## config.mk

```make
export PLATFORM = ihp-sg13g2
export DESIGN_NAME = reset_release_sequencer_flat
export DESIGN_NICKNAME = d
export VERILOG_FILES = /design/src/rtl/reset_release_sequencer_if.sv /design/src/rtl/reset_release_sequencer.sv /design/src/flat_wrapper.sv
export SDC_FILE = /design/constraint.sdc
export NUM_CORES = 1
export LEC_CHECK = 0
export BUFFER_PORTS_ARGS = -buffer_cell sg13g2_buf_2
export CAP_MARGIN = 10
export CORE_UTILIZATION = 63
export DETAILED_ROUTE_END_ITERATION = 8
export PLACE_DENSITY = 0.87
export SYNTH_ARGS = -nofsm -noshare
export SYNTH_HDL_FRONTEND = slang
export SYNTH_SLANG_ARGS = --single-unit
```

## constraint.sdc

```tcl
create_clock -name CLK -period 3 [get_ports CLK]
set_input_delay 0.45 -clock CLK [delete_from_list [all_inputs] [get_ports CLK]]
set_output_delay 0.45 -clock CLK [all_outputs]
set_load 0.1 [all_outputs]
```

## src/rtl/reset_release_sequencer_if.sv

```systemverilog
// Control/status bundle between the reset-release sequencer and its surroundings.
// The sequencer attaches through the slave modport; the driver of its inputs uses master.
interface reset_release_sequencer_if #(
    parameter int NUM_DOMAINS = 4
);
    logic                   PLL_LOCK;
    logic                   INIT_DONE;
    logic                   SW_RST_REQ;
    logic [NUM_DOMAINS-1:0] DOMAIN_READY;
    logic [NUM_DOMAINS-1:0] DOMAIN_RESET_N;
    logic                   SEQ_DONE;
    logic                   SEQ_FAULT;
    logic [2:0]             FAULT_DOMAIN;
    logic [2:0]             STAGE;

    modport master (
        output PLL_LOCK, INIT_DONE, SW_RST_REQ, DOMAIN_READY,
        input  DOMAIN_RESET_N, SEQ_DONE, SEQ_FAULT, FAULT_DOMAIN, STAGE
    );

    modport slave (
        input  PLL_LOCK, INIT_DONE, SW_RST_REQ, DOMAIN_READY,
        output DOMAIN_RESET_N, SEQ_DONE, SEQ_FAULT, FAULT_DOMAIN, STAGE
    );
endinterface

```

## src/rtl/reset_release_sequencer.sv

```systemverilog
// Releases NUM_DOMAINS domain resets one at a time after PLL lock and init, with ack timeout.
// Optional macro RESET_SEQ_LOCK_LOSS_EN: loss of PLL lock after HOLD restarts the sequence.
module reset_release_sequencer #(
    parameter int NUM_DOMAINS   = 4,
    parameter int SETTLE_CYCLES = 16,
    parameter int READY_TIMEOUT = 1024,
    parameter int CNT_W         = 16
) (
    input logic                       CLK,
    input logic                       EXT_RST_N,
    reset_release_sequencer_if.slave  bus
);
    localparam int IDX_W = (NUM_DOMAINS > 1) ? $clog2(NUM_DOMAINS) : 1;
    localparam logic [2:0]       LAST_STAGE = 3'(NUM_DOMAINS - 1);
    localparam logic [CNT_W-1:0] SETTLE_END = CNT_W'(SETTLE_CYCLES - 1);
    localparam logic [CNT_W-1:0] TIMEOUT_END = CNT_W'(READY_TIMEOUT - 1);

    typedef enum logic [2:0] {
        S_HOLD,
        S_SETTLE,
        S_WAIT_ACK,
        S_DONE,
        S_FAULT
    } state_t;

    logic [NUM_DOMAINS+1:0] raw_in;
    logic [NUM_DOMAINS+1:0] meta_reg;
    logic [NUM_DOMAINS+1:0] sync_reg;
    logic                   pll_sync;
    logic                   init_sync;
    logic [NUM_DOMAINS-1:0] ready_sync;

    state_t                 state_reg, state_next;
    logic [CNT_W-1:0]       cnt_reg, cnt_next, cnt_sat;
    logic [2:0]             stage_reg, stage_next;
    logic [NUM_DOMAINS-1:0] rst_n_reg, rst_n_next;
    logic                   done_reg, done_next;
    logic                   fault_reg, fault_next;
    logic [2:0]             fdom_reg, fdom_next;
    logic [IDX_W-1:0]       stage_idx;
    logic                   lock_lost;

    assign raw_in     = {bus.PLL_LOCK, bus.INIT_DONE, bus.DOMAIN_READY};
    assign pll_sync   = sync_reg[NUM_DOMAINS+1];
    assign init_sync  = sync_reg[NUM_DOMAINS];
    assign ready_sync = sync_reg[NUM_DOMAINS-1:0];

    always_ff @(posedge CLK or negedge EXT_RST_N) begin
        if (!EXT_RST_N) begin
            meta_reg <= '0;
            sync_reg <= '0;
        end else begin
            meta_reg <= raw_in;
            sync_reg <= meta_reg;
        end
    end

    // STAGE never exceeds NUM_DOMAINS-1, so the low bits are a safe domain index.
    assign stage_idx = stage_reg[IDX_W-1:0];
    assign cnt_sat   = (cnt_reg == {CNT_W{1'b1}}) ? cnt_reg : cnt_reg + CNT_W'(1);

`ifdef RESET_SEQ_LOCK_LOSS_EN
    assign lock_lost = !pll_sync &&
                       (state_reg == S_SETTLE || state_reg == S_WAIT_ACK || state_reg == S_DONE);
`else
    assign lock_lost = 1'b0;
`endif

    always_comb begin
        state_next = state_reg;
        cnt_next   = cnt_reg;
        stage_next = stage_reg;
        rst_n_next = rst_n_reg;
        done_next  = done_reg;
        fault_next = fault_reg;
        fdom_next  = fdom_reg;

        if (bus.SW_RST_REQ) begin
            state_next = S_HOLD;
            cnt_next   = '0;
            stage_next = '0;
            rst_n_next = '0;
            done_next  = 1'b0;
            if (state_reg == S_DONE || state_reg == S_FAULT) begin
                fault_next = 1'b0;
                fdom_next  = '0;
            end
        end else if (lock_lost) begin
            state_next = S_HOLD;
            cnt_next   = '0;
            stage_next = '0;
            rst_n_next = '0;
            done_next  = 1'b0;
        end else begin
            case (state_reg)
                S_HOLD: begin
                    cnt_next   = '0;
                    stage_next = '0;
                    rst_n_next = '0;
                    if (pll_sync && init_sync) begin
                        state_next = S_SETTLE;
                    end
                end
                S_SETTLE: begin
                    if (cnt_reg == SETTLE_END) begin
                        rst_n_next[stage_idx] = 1'b1;
                        cnt_next   = '0;
                        state_next = S_WAIT_ACK;
                    end else begin
                        cnt_next = cnt_sat;
                    end
                end
                S_WAIT_ACK: begin
                    // An ack arriving on the timeout cycle wins over the timeout.
                    if (ready_sync[stage_idx]) begin
                        if (stage_reg == LAST_STAGE) begin
                            state_next = S_DONE;
                            done_next  = 1'b1;
                        end else begin
                            stage_next = stage_reg + 3'd1;
                            cnt_next   = '0;
                            state_next = S_SETTLE;
                        end
                    end else if (cnt_reg == TIMEOUT_END) begin
                        state_next            = S_FAULT;
                        fault_next            = 1'b1;
                        fdom_next             = stage_reg;
                        rst_n_next[stage_idx] = 1'b0;
                    end else begin
                        cnt_next = cnt_sat;
                    end
                end
                S_DONE, S_FAULT: begin
                    state_next = state_reg;
                end
                default: begin
                    state_next = S_HOLD;
                end
            endcase
        end
    end

    always_ff @(posedge CLK or negedge EXT_RST_N) begin
        if (!EXT_RST_N) begin
            state_reg <= S_HOLD;
            cnt_reg   <= '0;
            stage_reg <= '0;
            rst_n_reg <= '0;
            done_reg  <= 1'b0;
            fault_reg <= 1'b0;
            fdom_reg  <= '0;
        end else begin
            state_reg <= state_next;
            cnt_reg   <= cnt_next;
            stage_reg <= stage_next;
            rst_n_reg <= rst_n_next;
            done_reg  <= done_next;
            fault_reg <= fault_next;
            fdom_reg  <= fdom_next;
        end
    end

    assign bus.DOMAIN_RESET_N = rst_n_reg;
    assign bus.SEQ_DONE       = done_reg;
    assign bus.SEQ_FAULT      = fault_reg;
    assign bus.FAULT_DOMAIN   = fdom_reg;
    assign bus.STAGE          = stage_reg;
endmodule

```

## src/flat_wrapper.sv

```systemverilog
// flat-port wrapper written by rule: the top's interface ports become plain ports
module reset_release_sequencer_flat 
#(
    parameter int NUM_DOMAINS   = 4,
    parameter int SETTLE_CYCLES = 16,
    parameter int READY_TIMEOUT = 1024,
    parameter int CNT_W         = 16
)
  (CLK, EXT_RST_N, bus_PLL_LOCK, bus_INIT_DONE, bus_SW_RST_REQ, bus_DOMAIN_READY, bus_DOMAIN_RESET_N, bus_SEQ_DONE, bus_SEQ_FAULT, bus_FAULT_DOMAIN, bus_STAGE);
  reset_release_sequencer_if #(.NUM_DOMAINS(NUM_DOMAINS)) bus_i ();
  input logic CLK;
  input logic EXT_RST_N;
  input wire logic [$bits(bus_i.PLL_LOCK)-1:0] bus_PLL_LOCK;
  input wire logic [$bits(bus_i.INIT_DONE)-1:0] bus_INIT_DONE;
  input wire logic [$bits(bus_i.SW_RST_REQ)-1:0] bus_SW_RST_REQ;
  input wire logic [$bits(bus_i.DOMAIN_READY)-1:0] bus_DOMAIN_READY;
  output wire logic [$bits(bus_i.DOMAIN_RESET_N)-1:0] bus_DOMAIN_RESET_N;
  output wire logic [$bits(bus_i.SEQ_DONE)-1:0] bus_SEQ_DONE;
  output wire logic [$bits(bus_i.SEQ_FAULT)-1:0] bus_SEQ_FAULT;
  output wire logic [$bits(bus_i.FAULT_DOMAIN)-1:0] bus_FAULT_DOMAIN;
  output wire logic [$bits(bus_i.STAGE)-1:0] bus_STAGE;
  assign bus_i.PLL_LOCK = bus_PLL_LOCK;
  assign bus_i.INIT_DONE = bus_INIT_DONE;
  assign bus_i.SW_RST_REQ = bus_SW_RST_REQ;
  assign bus_i.DOMAIN_READY = bus_DOMAIN_READY;
  assign bus_DOMAIN_RESET_N = bus_i.DOMAIN_RESET_N;
  assign bus_SEQ_DONE = bus_i.SEQ_DONE;
  assign bus_SEQ_FAULT = bus_i.SEQ_FAULT;
  assign bus_FAULT_DOMAIN = bus_i.FAULT_DOMAIN;
  assign bus_STAGE = bus_i.STAGE;
  reset_release_sequencer #(.NUM_DOMAINS(NUM_DOMAINS), .SETTLE_CYCLES(SETTLE_CYCLES), .READY_TIMEOUT(READY_TIMEOUT), .CNT_W(CNT_W)) u_core (.CLK(CLK), .EXT_RST_N(EXT_RST_N), .bus(bus_i));
endmodule
```

==> flow_metrics.py, run 1 <==
metrics = {
    "run_status": {
        "outcome": "finished clean",
    },
    "floorplanning": {
        "start_util": 0.6693,
        "taps": 0,
        "io_pins": 21,
        "coreArea_um2": 6024,
        "die_area_um2": 13220,
        "die_width_um": 115.0,
        "chipHeight_um": 115.0,
        "rows": 20,
    },
    "worst_setup_path": {
        "rrSetupSlack_ns": 1.13,
        "max_stage_delay_ns": 0.37,
        "r2r_cells": 7,
        "cp-startpoint": "u_core.cnt_reg[0]$_DFFE_PN0P_",
        "crit_type": "flip-flop to flip-flop",
        "crit_chain": "nand4_1 > nor4_2 > nand2_1 > a21o_1 > buf_1 > and2_1 > a21o_1",
        "crit_end": "u_core.cnt_reg[11]$_DFFE_PN0P_",
        "r2r_end": "u_core.cnt_reg[11]$_DFFE_PN0P_",
        "end_kind": "flip-flop",
        "crit_top_cell": "a21o_1",
        "cp.required_ns": 3.12,
        "setup.worst_path.start_class": "flip-flop",
        "arrival_ns": 1.99,
        "crit_slowest_cell": "nand4_1",
        "critPathMaxFanout": 8,
        "r2r_start": "u_core.cnt_reg[0]$_DFFE_PN0P_",
    },
    "clock_tree": {
        "cts_setup_buffers": 0,
        "cts_buffers": 9,
        "cts_resized": 0,
        "cts_tree": "done",
        "cts_sinks": 43,
        "cts_htree_levels": 3,
        "cts_hold_buffers": 0,
        "insertion_delay_ns": 0.23,
        "clock_path_buffers": 2,
        "clkTransAtPathRegs_ns": 0.05,
        "ctsRootBufferMaster": "buf_4",
    },
    "timing": {
        "period_minus_slack_ns": 1.870,
        "rsz0062_at_grt": "false",
        "final.setup_skew_ns": 0.008451,
        "slew_violations": 0,
        "finalHoldViolCount": 0,
        "final.setup.tns_ns": 0,
        "max_freq_mhz": 534.6,
        "setup_viol": 0,
        "drv_fanout": 0,
        "slew_headroom": 0.8021,
        "post-route-period-util": 0.6235,
        "worst-slew-pin-transition_ns": 0.4962,
    },
    "placed_design": {
        "globalplace.congestion": 0.4837,
        "hpwl_mm": 5.166,
        "placed_cells": 270,
        "numPortBuffers": 20,
        "placed_area_um2": 4204,
    },
    "global_route": {
        "antenna_found_initial": 0,
        "grt_usage": 0.07624,
        "grt_max_degree": 9,
        "grt_pass1_wl_mm": 10.95,
        "grt_pass1_vias": 1818,
        "overflow": 0,
    },
    "worst_hold_path": {
        "hp-class": "flip-flop to flip-flop",
        "worstHoldPathCells": 0,
    },
    "drt": {
        "drc": 0,
        "post_drt_wl_per_cell_um": 23.90,
        "vias": 1883,
        "via_per_inst": 6.630,
        "drt_iter0_markers": 176,
        "drt_pass1_iterations": 4,
        "ant_nets": 0,
        "drt-total-wl_mm": 6.788,
    },
    "logic_synthesis": {
        "syn_area_per_cell_um2": 16.46,
        "synth_area_um2": 4032,
        "syn-num-nets": 254,
        "yosysTopAreaCell": "dfrbpq_1",
        "syn_inst": 245,
        "ys_seq_area_frac": 0.5225,
        "yosysWarningCount": 1,
        "ys_ff_latch": 43,
        "synth_cell_types": 28,
        "synthTopCellsByArea": "dfrbpq_1 52%, o21ai_1 9.5%, nand2_1 4.7%",
        "synth_top_area_frac": 0.5225,
    },
    "power_and_ir_drop": {
        "ir_worst_vdd_mv": 3.904,
        "power_leakage_nw": 127.3,
        "power_density_nw_per_um2": 303.8,
    },
    "finish": {
        "final_cells": 284,
        "final_layout_size_suffix_gt1_frac": 0.1232,
        "n_antenna_cell": 0,
        "finalInstanceArea_um2": 4362,
        "areaGrowthSynthToFinish_pct": 8.191,
        "fillers": 268,
        "fin_nets": 290,
        "largest_register_ffs": 16,
    },
    "run": {
        "maxCapViolations": 0,
    },
}
-- critical path, delay by kind of cell, from the launching register on --
| kind | cells | cell delay (ns) |
|---|---|---|
| and+or+nand+nor | 4 | 1.02 |
| AOI/OAI and AO/OA | 2 | 0.34 |
| DFF | 1 | 0.26 |
| buffers and inverters | 1 | 0.14 |
-- Yosys cell counts (all sizes together) --
library cell  instances
dfrbpq               43
o21ai                42
nand2                26
a21oi                19
nand3                17
nor2                 15
a21o                 14
buf                  11
inv                  10
nand2b                8
nor2b                 7
nor4                  7
nor3                  5
a22oi                 4
nand4                 4
and2                  3
or2                   3
and4                  2
mux2                  2
nand3b                2
mux4                  1
-- metal layers --
layer | up-vias | wire length (µm) | GRT usage
Metal5 | - | 0 | 0
Metal4 | 0 | 345 | 0
Metal3 | 76 | 3096 | 0.1190
Metal2 | 830 | 3345 | 0.1949
Metal1 | 977 | - | -
-- cell families after synthesis --
family	count (synthesis)	synth area share
AND/OR/NAND/NOR	99	0.2223
AO/OA/AOI/OAI	79	0.1921
flip-flops	43	0.5225
buffers and inverters	21	0.04456
multiplexers	3	0.01845
-- layout make-up --
| cell class | instances | area (µm²) | share of cell area |
|---|---|---|---|
| Clock inverter | 5 | 27.22 | 0.006240 |
| Inverter | 10 | 54.43 | 0.01248 |
| Multi-Input combinational cell | 181 | 1745 | 0.4002 |
| Clock buffer | 9 | 130.6 | 0.02995 |
| Sequential cell | 43 | 2107 | 0.4829 |
| Timing Repair Buffer | 36 | 297.6 | 0.06822 |
-- placed cells by master, fill, tap and decap left out, drive strengths merged --
cell,count
a22oi,4
nor3,5
inv,15
mux4,1
nand3b,2
nor4,7
or2,3
dfrbpq,43
nand3,17
nor2b,7
nand2b,8
nor2,15
a21oi,19
a21o,14
and4,2
o21ai,42
nand4,4
mux2,2
buf,45
and2,3
nand2,26
-- metrics by stage --
| stage | util | power (mW) | hold WS [ns] | worst slack, ns |
|---|---|---|---|---|
| final | 0.7241 | 1.325 | 0.1877 | 1.130 |
| after CTS | 0.7241 | 1.326 | 0.1878 | 1.175 |
| after global placement | 0.6979 | 1.076 | 0.1838 | 1.239 |
| after floorplan | - | 1.022 | 0.1836 | 1.279 |
| after global routing | 0.7241 | 1.378 | 0.1955 | 1.019 |
| after detailed placement | 0.6979 | 1.083 | 0.1842 | 1.187 |
-- worst min-delay path by stage --
| stage | end | startpoint | slack (ns) |
|---|---|---|---|
| final | u_core.sync_reg[2]$_DFF_PN0_ | u_core.meta_reg[2]$_DFF_PN0_ | 0.19 |
| after CTS | u_core.sync_reg[2]$_DFF_PN0_ | u_core.meta_reg[2]$_DFF_PN0_ | 0.19 |
| after global routing | u_core.sync_reg[2]$_DFF_PN0_ | u_core.meta_reg[2]$_DFF_PN0_ | 0.20 |
| after global placement | u_core.sync_reg[1]$_DFF_PN0_ | u_core.meta_reg[1]$_DFF_PN0_ | 0.18 |
| after floorplan | u_core.sync_reg[0]$_DFF_PN0_ | u_core.meta_reg[0]$_DFF_PN0_ | 0.18 |
| after detailed placement | u_core.sync_reg[2]$_DFF_PN0_ | u_core.meta_reg[2]$_DFF_PN0_ | 0.18 |
-- power by group --
group	switching, mW	total, mW	internal (mW)
sequential	0.0218	0.835	0.814
clock	0.131	0.246	0.115
combinational	0.158	0.244	0.0856
total	0.311	1.33	1.01
No activity file was read; power rests on OpenSTA's default activity.
==> run 2: changes to the inputs <==
--- a/config.mk
+++ b/config.mk
@@ -7,9 +7,9 @@
 export LEC_CHECK = 0
 export BUFFER_PORTS_ARGS = -buffer_cell sg13g2_buf_2
 export CAP_MARGIN = 10
-export CORE_UTILIZATION = 63
+export CORE_UTILIZATION = 53
 export DETAILED_ROUTE_END_ITERATION = 8
-export PLACE_DENSITY = 0.87
+export PLACE_DENSITY = 0.77
 export SYNTH_ARGS = -nofsm -noshare
 export SYNTH_HDL_FRONTEND = slang
 export SYNTH_SLANG_ARGS = --single-unit
==> constraint.sdc (replaced) <==
create_clock -name CLK -period 1.65 [get_ports CLK]
set_input_delay 0.2475 -clock CLK [delete_from_list [all_inputs] [get_ports CLK]]
set_output_delay 0.2475 -clock CLK [all_outputs]
set_load 0.1 [all_outputs]
==> run 2 against run 1 <==
Effect of this change: routed wire length is 1.4% higher; sequential share of layout area decreased by 0.86 points; hold slack lost 0.089 ns; core utilization shrank 11 points; global-route usage down 0.83 points; critical path depth stayed put; first-iteration DRC count shrank 32%; flip-flop and latch count unchanged; final cell count grew 3.9%; sequential power up 82%; die area rose by 13%; clock-buffer cell count increased by 2; critical path type unchanged; critical endpoint is now u_core.cnt_reg[1]$_DFFE_PN0P_; largest power group unchanged.
==> flow_metrics.py, run 2 (synthesized netlist as in run 1, its figures left out) <==
metrics = {
    "finish": {
        "final_layout_size_suffix_gt1_frac": 0.1322,
        "fin_nets": 299,
        "largest_register_ffs": 16,
        "fillers": 375,
        "final_cell_mix": "42 x o21ai_1, 41 x dfrbpq_1, 26 x nand2_1, 25 x buf_1, 22 x buf_2",
        "final_common_cell": "o21ai_1",
        "areaGrowthSynthToFinish_pct": 10.35,
        "n_antenna_cell": 0,
        "finalInstanceArea_um2": 4449,
    },
    "drt": {
        "drt_pass1_iterations": 6,
        "vias": 1914,
        "drc": 0,
        "ant_nets": 0,
        "post_drt_wl_per_cell_um": 23.33,
        "drt-total-wl_mm": 6.882,
        "route.metal3.wl_mm": 3.175,
        "drt_iter0_markers": 119,
        "wl_metal2_mm": 3.507,
        "via_per_inst": 6.488,
        "metal4_length_um": 199,
    },
    "floorplanning": {
        "start_util": 0.5580,
        "die_width_um": 122.2,
        "die_area_um2": 14940,
        "io_pins": 21,
        "chipHeight_um": 122.2,
        "taps": 0,
        "rows": 22,
        "coreArea_um2": 7225,
    },
    "timing": {
        "worst-slew-pin-transition_ns": 0.3602,
        "period_minus_slack_ns": 1.516,
        "slew_violations": 0,
        "drv_fanout": 0,
        "max_freq_mhz": 659.7,
        "final.setup_skew_ns": 0.006712,
        "setup_viol": 0,
        "worst_slack_ns": 0.1343,
        "post-route-period-util": 0.9186,
        "rsz0062_at_grt": "false",
        "finalHoldViolCount": 0,
        "final.setup.tns_ns": 0,
        "slew_headroom": 0.8563,
    },
    "clock_tree": {
        "clkTransAtPathRegs_ns": 0.05,
        "cts_hold_buffers": 0,
        "clock_path_buffers": 2,
        "cts_tree": "done",
        "cts_htree_levels": 3,
        "ctsRootBufferMaster": "buf_4",
        "cts_buffers": 9,
        "cts_setup_buffers": 0,
        "cts_resized": 0,
        "insertion_delay_ns": 0.23,
        "cts_sinks": 43,
    },
    "worst_setup_path": {
        "crit_type": "flip-flop to flip-flop",
        "critPathMaxFanout": 8,
        "rrSetupSlack_ns": 0.13,
        "setup.worst_path.start_class": "flip-flop",
        "r2r_end": "u_core.cnt_reg[1]$_DFFE_PN0P_",
        "r2r_start": "u_core.cnt_reg[0]$_DFFE_PN0P_",
        "arrival_ns": 1.63,
        "max_stage_delay_ns": 0.25,
        "crit_slowest_cell": "dfrbpq_1",
        "r2r_cells": 7,
        "end_kind": "flip-flop",
        "crit_chain": "nand4_1 > nor4_2 > nand2_1 > a21o_1 > buf_1 > o21ai_1 > nand3_1",
        "cp.required_ns": 1.76,
        "cp-startpoint": "u_core.cnt_reg[0]$_DFFE_PN0P_",
    },
    "placed_design": {
        "hpwl_mm": 5.172,
        "placed_area_um2": 4277,
        "numPortBuffers": 20,
        "post-place-ws_ns": 0.1878,
        "globalplace.congestion": 0.4799,
    },
    "global_route": {
        "grt_pass1_vias": 1926,
        "grt_max_degree": 9,
        "grt_usage": 0.06797,
        "antenna_found_initial": 0,
        "overflow": 0,
        "grt_pass1_wl_mm": 11.09,
    },
    "worst_hold_path": {
        "worstHoldPathCells": 1,
        "hp-start": "bus_PLL_LOCK",
        "whs_endpoint": "u_core.meta_reg[5]$_DFF_PN0_",
        "hp-class": "primary input to flip-flop",
    },
    "power_and_ir_drop": {
        "power_density_nw_per_um2": 546.7,
        "ir_worst_vdd_mv": 3.942,
        "power_leakage_nw": 195.3,
    },
    "run": {
        "maxCapViolations": 0,
    },
    "run_status": {
        "outcome": "finished clean",
    },
}
## run 2: routing by layer
metal   global-route usage  vias up  share of wire
Metal4            0.002240        0          0.029
Metal2              0.1635      857           0.51
Metal3              0.1121       60           0.46
Metal1                   -      997              -
Metal5                   0        -              0
## run 2: worst max-delay path by stage
stage | to
floorplan | u_core.cnt_reg[9]$_DFFE_PN0P_
global placement | u_core.cnt_reg[12]$_DFFE_PN0P_
detailed placement | u_core.cnt_reg[1]$_DFFE_PN0P_
CTS | u_core.cnt_reg[1]$_DFFE_PN0P_
global route | u_core.cnt_reg[1]$_DFFE_PN0P_
finish | u_core.cnt_reg[1]$_DFFE_PN0P_
## run 2: metrics by stage
stage	power, mW	hold slack [ns]	util	std cells
after floorplan	1.859	0.1836	-	245
after global placement	1.967	0.1839	0.5919	279
after detailed placement	1.974	0.1842	0.5919	279
after CTS	2.440	0.09105	0.6158	295
after global routing	2.533	0.06711	0.6158	295
final	2.432	0.09872	0.6158	295
## run 2: worst max-delay path, delay by kind of cell, from the launching register on
family / cells / cell delay, ns
compound gates: 2 / 0.26
buf+inv: 1 / 0.16
flops: 1 / 0.25
simple gates: 4 / 0.73
## run 2: where the power goes
group          switching (mW)  internal [mW]
logic                   0.283          0.162
clock network           0.244          0.223
registers              0.0399           1.48
## run 2: layout make-up
cell class	instances	area, µm²	share of cell area
clock buffer	11	145.2	0.03263
inverter	10	54.43	0.01223
timing repair buffer	45	366.5	0.08238
clock inverter	5	27.22	0.006117
sequential	43	2110	0.4743
multi-input combinational	181	1745	0.3923
==> run 3: changes to the inputs <==
--- a/config.mk
+++ b/config.mk
@@ -5,11 +5,12 @@
 export SDC_FILE = /design/constraint.sdc
 export NUM_CORES = 1
 export LEC_CHECK = 0
-export BUFFER_PORTS_ARGS = -buffer_cell sg13g2_buf_2
+export BUFFER_PORTS_ARGS = -buffer_cell sg13g2_buf_4
 export CAP_MARGIN = 10
 export CORE_UTILIZATION = 53
 export DETAILED_ROUTE_END_ITERATION = 8
 export PLACE_DENSITY = 0.77
+export SLEW_MARGIN = 15
 export SYNTH_ARGS = -nofsm -noshare
 export SYNTH_HDL_FRONTEND = slang
 export SYNTH_SLANG_ARGS = --single-unit
==> run 3 against run 2 <==
Effect of this change: die area unchanged; hold slack improved by 0.0061 ns; first-iteration DRC count decreased by 13%; global-route usage decreased by 0.077 points; sequential power about the same; clock skew decreased by 0.0023 ns.
==> flow_metrics.py, run 3 (synthesized netlist as in run 1, its figures left out) <==
metrics = {
    "run_status": {
        "outcome": "finished clean",
    },
    "drt": {
        "post_drt_wl_per_cell_um": 23.35,
        "wl_metal2_mm": 3.472,
        "drt_iter0_markers": 103,
        "ant_nets": 0,
        "via_per_inst": 6.662,
        "route.metal3.wl_mm": 3.199,
        "drc": 0,
        "drt-total-wl_mm": 6.913,
        "drt_pass1_iterations": 4,
        "metal4_length_um": 241,
        "vias": 1972,
    },
    "worst_hold_path": {
        "hp-class": "primary input to flip-flop",
        "hp-start": "bus_INIT_DONE",
    },
    "worst_setup_path": {
        "cp-startpoint": "u_core.bus.STAGE[1]$_DFFE_PN0P_",
        "r2r_cells": 6,
        "crit_buf_inv": 1,
        "max_stage_delay_ns": 0.30,
        "crit_chain": "mux4_1 > nor4_2 > and4_1 > buf_1 > nand2_1 > o21ai_1",
        "r2r_end": "u_core.bus.FAULT_DOMAIN[0]$_DFFE_PN0P_",
        "cp.depth": 6,
        "critPathMaxFanout": 8,
        "cp_top_family": "simple AND/OR/NAND/NOR gates",
        "end_kind": "flip-flop",
        "arrival_ns": 1.59,
        "rrSetupSlack_ns": 0.15,
        "setup.worst_path.start_class": "flip-flop",
        "crit_end": "u_core.bus.FAULT_DOMAIN[0]$_DFFE_PN0P_",
        "r2r_start": "u_core.bus.STAGE[1]$_DFFE_PN0P_",
        "crit_slowest_cell": "mux4_1",
        "crit_type": "flip-flop to flip-flop",
        "cp.required_ns": 1.74,
    },
    "clock_tree": {
        "clock_path_buffers": 2,
        "cts_hold_buffers": 0,
        "insertion_delay_ns": 0.23,
        "clkTransAtPathRegs_ns": 0.05,
        "ctsRootBufferMaster": "buf_4",
        "cts_buffers": 9,
        "cts_tree": "done",
        "cts_sinks": 43,
        "cts_htree_levels": 3,
    },
    "placed_design": {
        "globalplace.congestion": 0.4886,
        "numPortBuffers": 20,
        "hpwl_mm": 5.236,
    },
    "finish": {
        "n_antenna_cell": 0,
        "largest_register_ffs": 16,
        "final_common_cell": "o21ai_1",
        "fin_nets": 301,
        "areaGrowthSynthToFinish_pct": 13.55,
        "fillers": 359,
        "final_cell_mix": "42 x o21ai_1, 41 x dfrbpq_1, 30 x buf_4, 26 x nand2_1, 26 x buf_1",
        "final_layout_size_suffix_gt1_frac": 0.1351,
    },
    "timing": {
        "max_freq_mhz": 667.9,
        "post-route-period-util": 0.9074,
        "period_minus_slack_ns": 1.497,
        "drv_fanout": 0,
        "setup_viol": 0,
        "worst-slew-pin-transition_ns": 0.3821,
        "slew_headroom": 0.8476,
        "final.setup_skew_ns": 0.004404,
        "slew_violations": 0,
        "final.setup.tns_ns": 0,
        "rsz0062_at_grt": "false",
        "finalHoldViolCount": 0,
        "whs_ns": 0.1048,
    },
    "power_and_ir_drop": {
        "seqPwrFrac": 0.625,
        "p_sw_frac": 0.2284,
        "comb_power_share": 0.193,
        "power_leakage_nw": 192.2,
        "clockPowerShare": 0.182,
        "power.switching_mw": 0.5537,
        "ir_worst_vdd_mv": 5.040,
        "p_int_mw": 1.871,
        "power_density_nw_per_um2": 529.6,
    },
    "global_route": {
        "grt_pass1_vias": 1922,
        "grt_pass1_wl_mm": 11.16,
        "grt_max_degree": 9,
        "grt_usage": 0.06720,
        "antenna_found_initial": 0,
        "overflow": 0,
    },
    "floorplanning": {
        "chipHeight_um": 122.2,
        "rows": 22,
        "die_width_um": 122.2,
        "coreArea_um2": 7225,
        "start_util": 0.5580,
        "die_area_um2": 14940,
        "taps": 0,
        "io_pins": 21,
    },
    "run": {
        "maxCapViolations": 0,
    },
}
==> run 3: cell types whose count changed in the layout (fill, tap and decap cells not counted) <==
cell	before	now
buf_1	25	26
buf_2	22	1
buf_4	9	30
nor3_1	5	4
nor3_2	0	1
==> run 3: stage by stage <==
stage | std cells | utilization | worst slack, ns | cell area, µm² | power (mW)
4_1_cts | 295 | 0.6306 | 0.09914 | 4556 | 2.429
6_report | 296 | 0.6336 | 0.1527 | 4578 | 2.425
2_1_floorplan | 245 | - | 0.1088 | 4035 | 1.859
3_5_place_dp | 280 | 0.6077 | 0.1044 | 4391 | 1.994
5_1_grt | 296 | 0.6336 | 0.05966 | 4578 | 2.520
3_3_place_gp | 280 | 0.6077 | 0.1507 | 4391 | 1.989
==> run 3: worst reg2reg max path, delay by kind of cell, from the launching register on <==
kind	cells	stage delay, ns
AND/OR/NAND/NOR	3	0.64
multiplexers	1	0.30
flip-flops	1	0.20
buffers and inverters	1	0.17
AO/OA/AOI/OAI	1	0.06
==> run 3: how the worst min path moves through the flow <==
stage                                   end  slack (ns)  cells past startpoint
3_5_place_dp   u_core.sync_reg[0]$_DFF_PN0_        0.18                      0
4_1_cts        u_core.meta_reg[4]$_DFF_PN0_         0.1                      1
3_3_place_gp   u_core.sync_reg[5]$_DFF_PN0_        0.18                      0
5_1_grt        u_core.meta_reg[1]$_DFF_PN0_        0.08                      1
2_1_floorplan  u_core.sync_reg[0]$_DFF_PN0_        0.18                      0
6_report       u_core.meta_reg[4]$_DFF_PN0_        0.10                      1
==> run 3: power groups by stage <==
stage | Sequential (mW) | Clock, mW | Combinational (mW)
finish | 1.51 | 0.441 | 0.469
global route | 1.52 | 0.487 | 0.515
CTS | 1.51 | 0.451 | 0.464
detailed placement | 1.53 | 0 | 0.463
global placement | 1.53 | 0 | 0.459
floorplan | 1.57 | 0 | 0.287
==> run 3: final cells by class <==
cell class	count	area [µm²]	area share
inverter	10	54.43	0.01189
multi-input combinational	181	1753	0.3829
clock buffer	10	137.9	0.03012
clock inverter	5	27.22	0.005945
timing repair buffer	47	495.3	0.1082
sequential	43	2110	0.4610
==> run 3: timing repair <==
item	CTS	global route
endpoints found under the setup margin	0	6
hold endpoints to repair	0	0
resized for setup	0	1
setup buffers	0	1
==> run 3: routing by layer <==
layer   part of all wire  vias to the layer above  global-route usage
Metal1                 -                      996                   -
Metal2              0.50                      917              0.1638
Metal3              0.46                       59              0.1072
Metal4             0.035                        0            0.004800
Metal5                 0                        -                   0
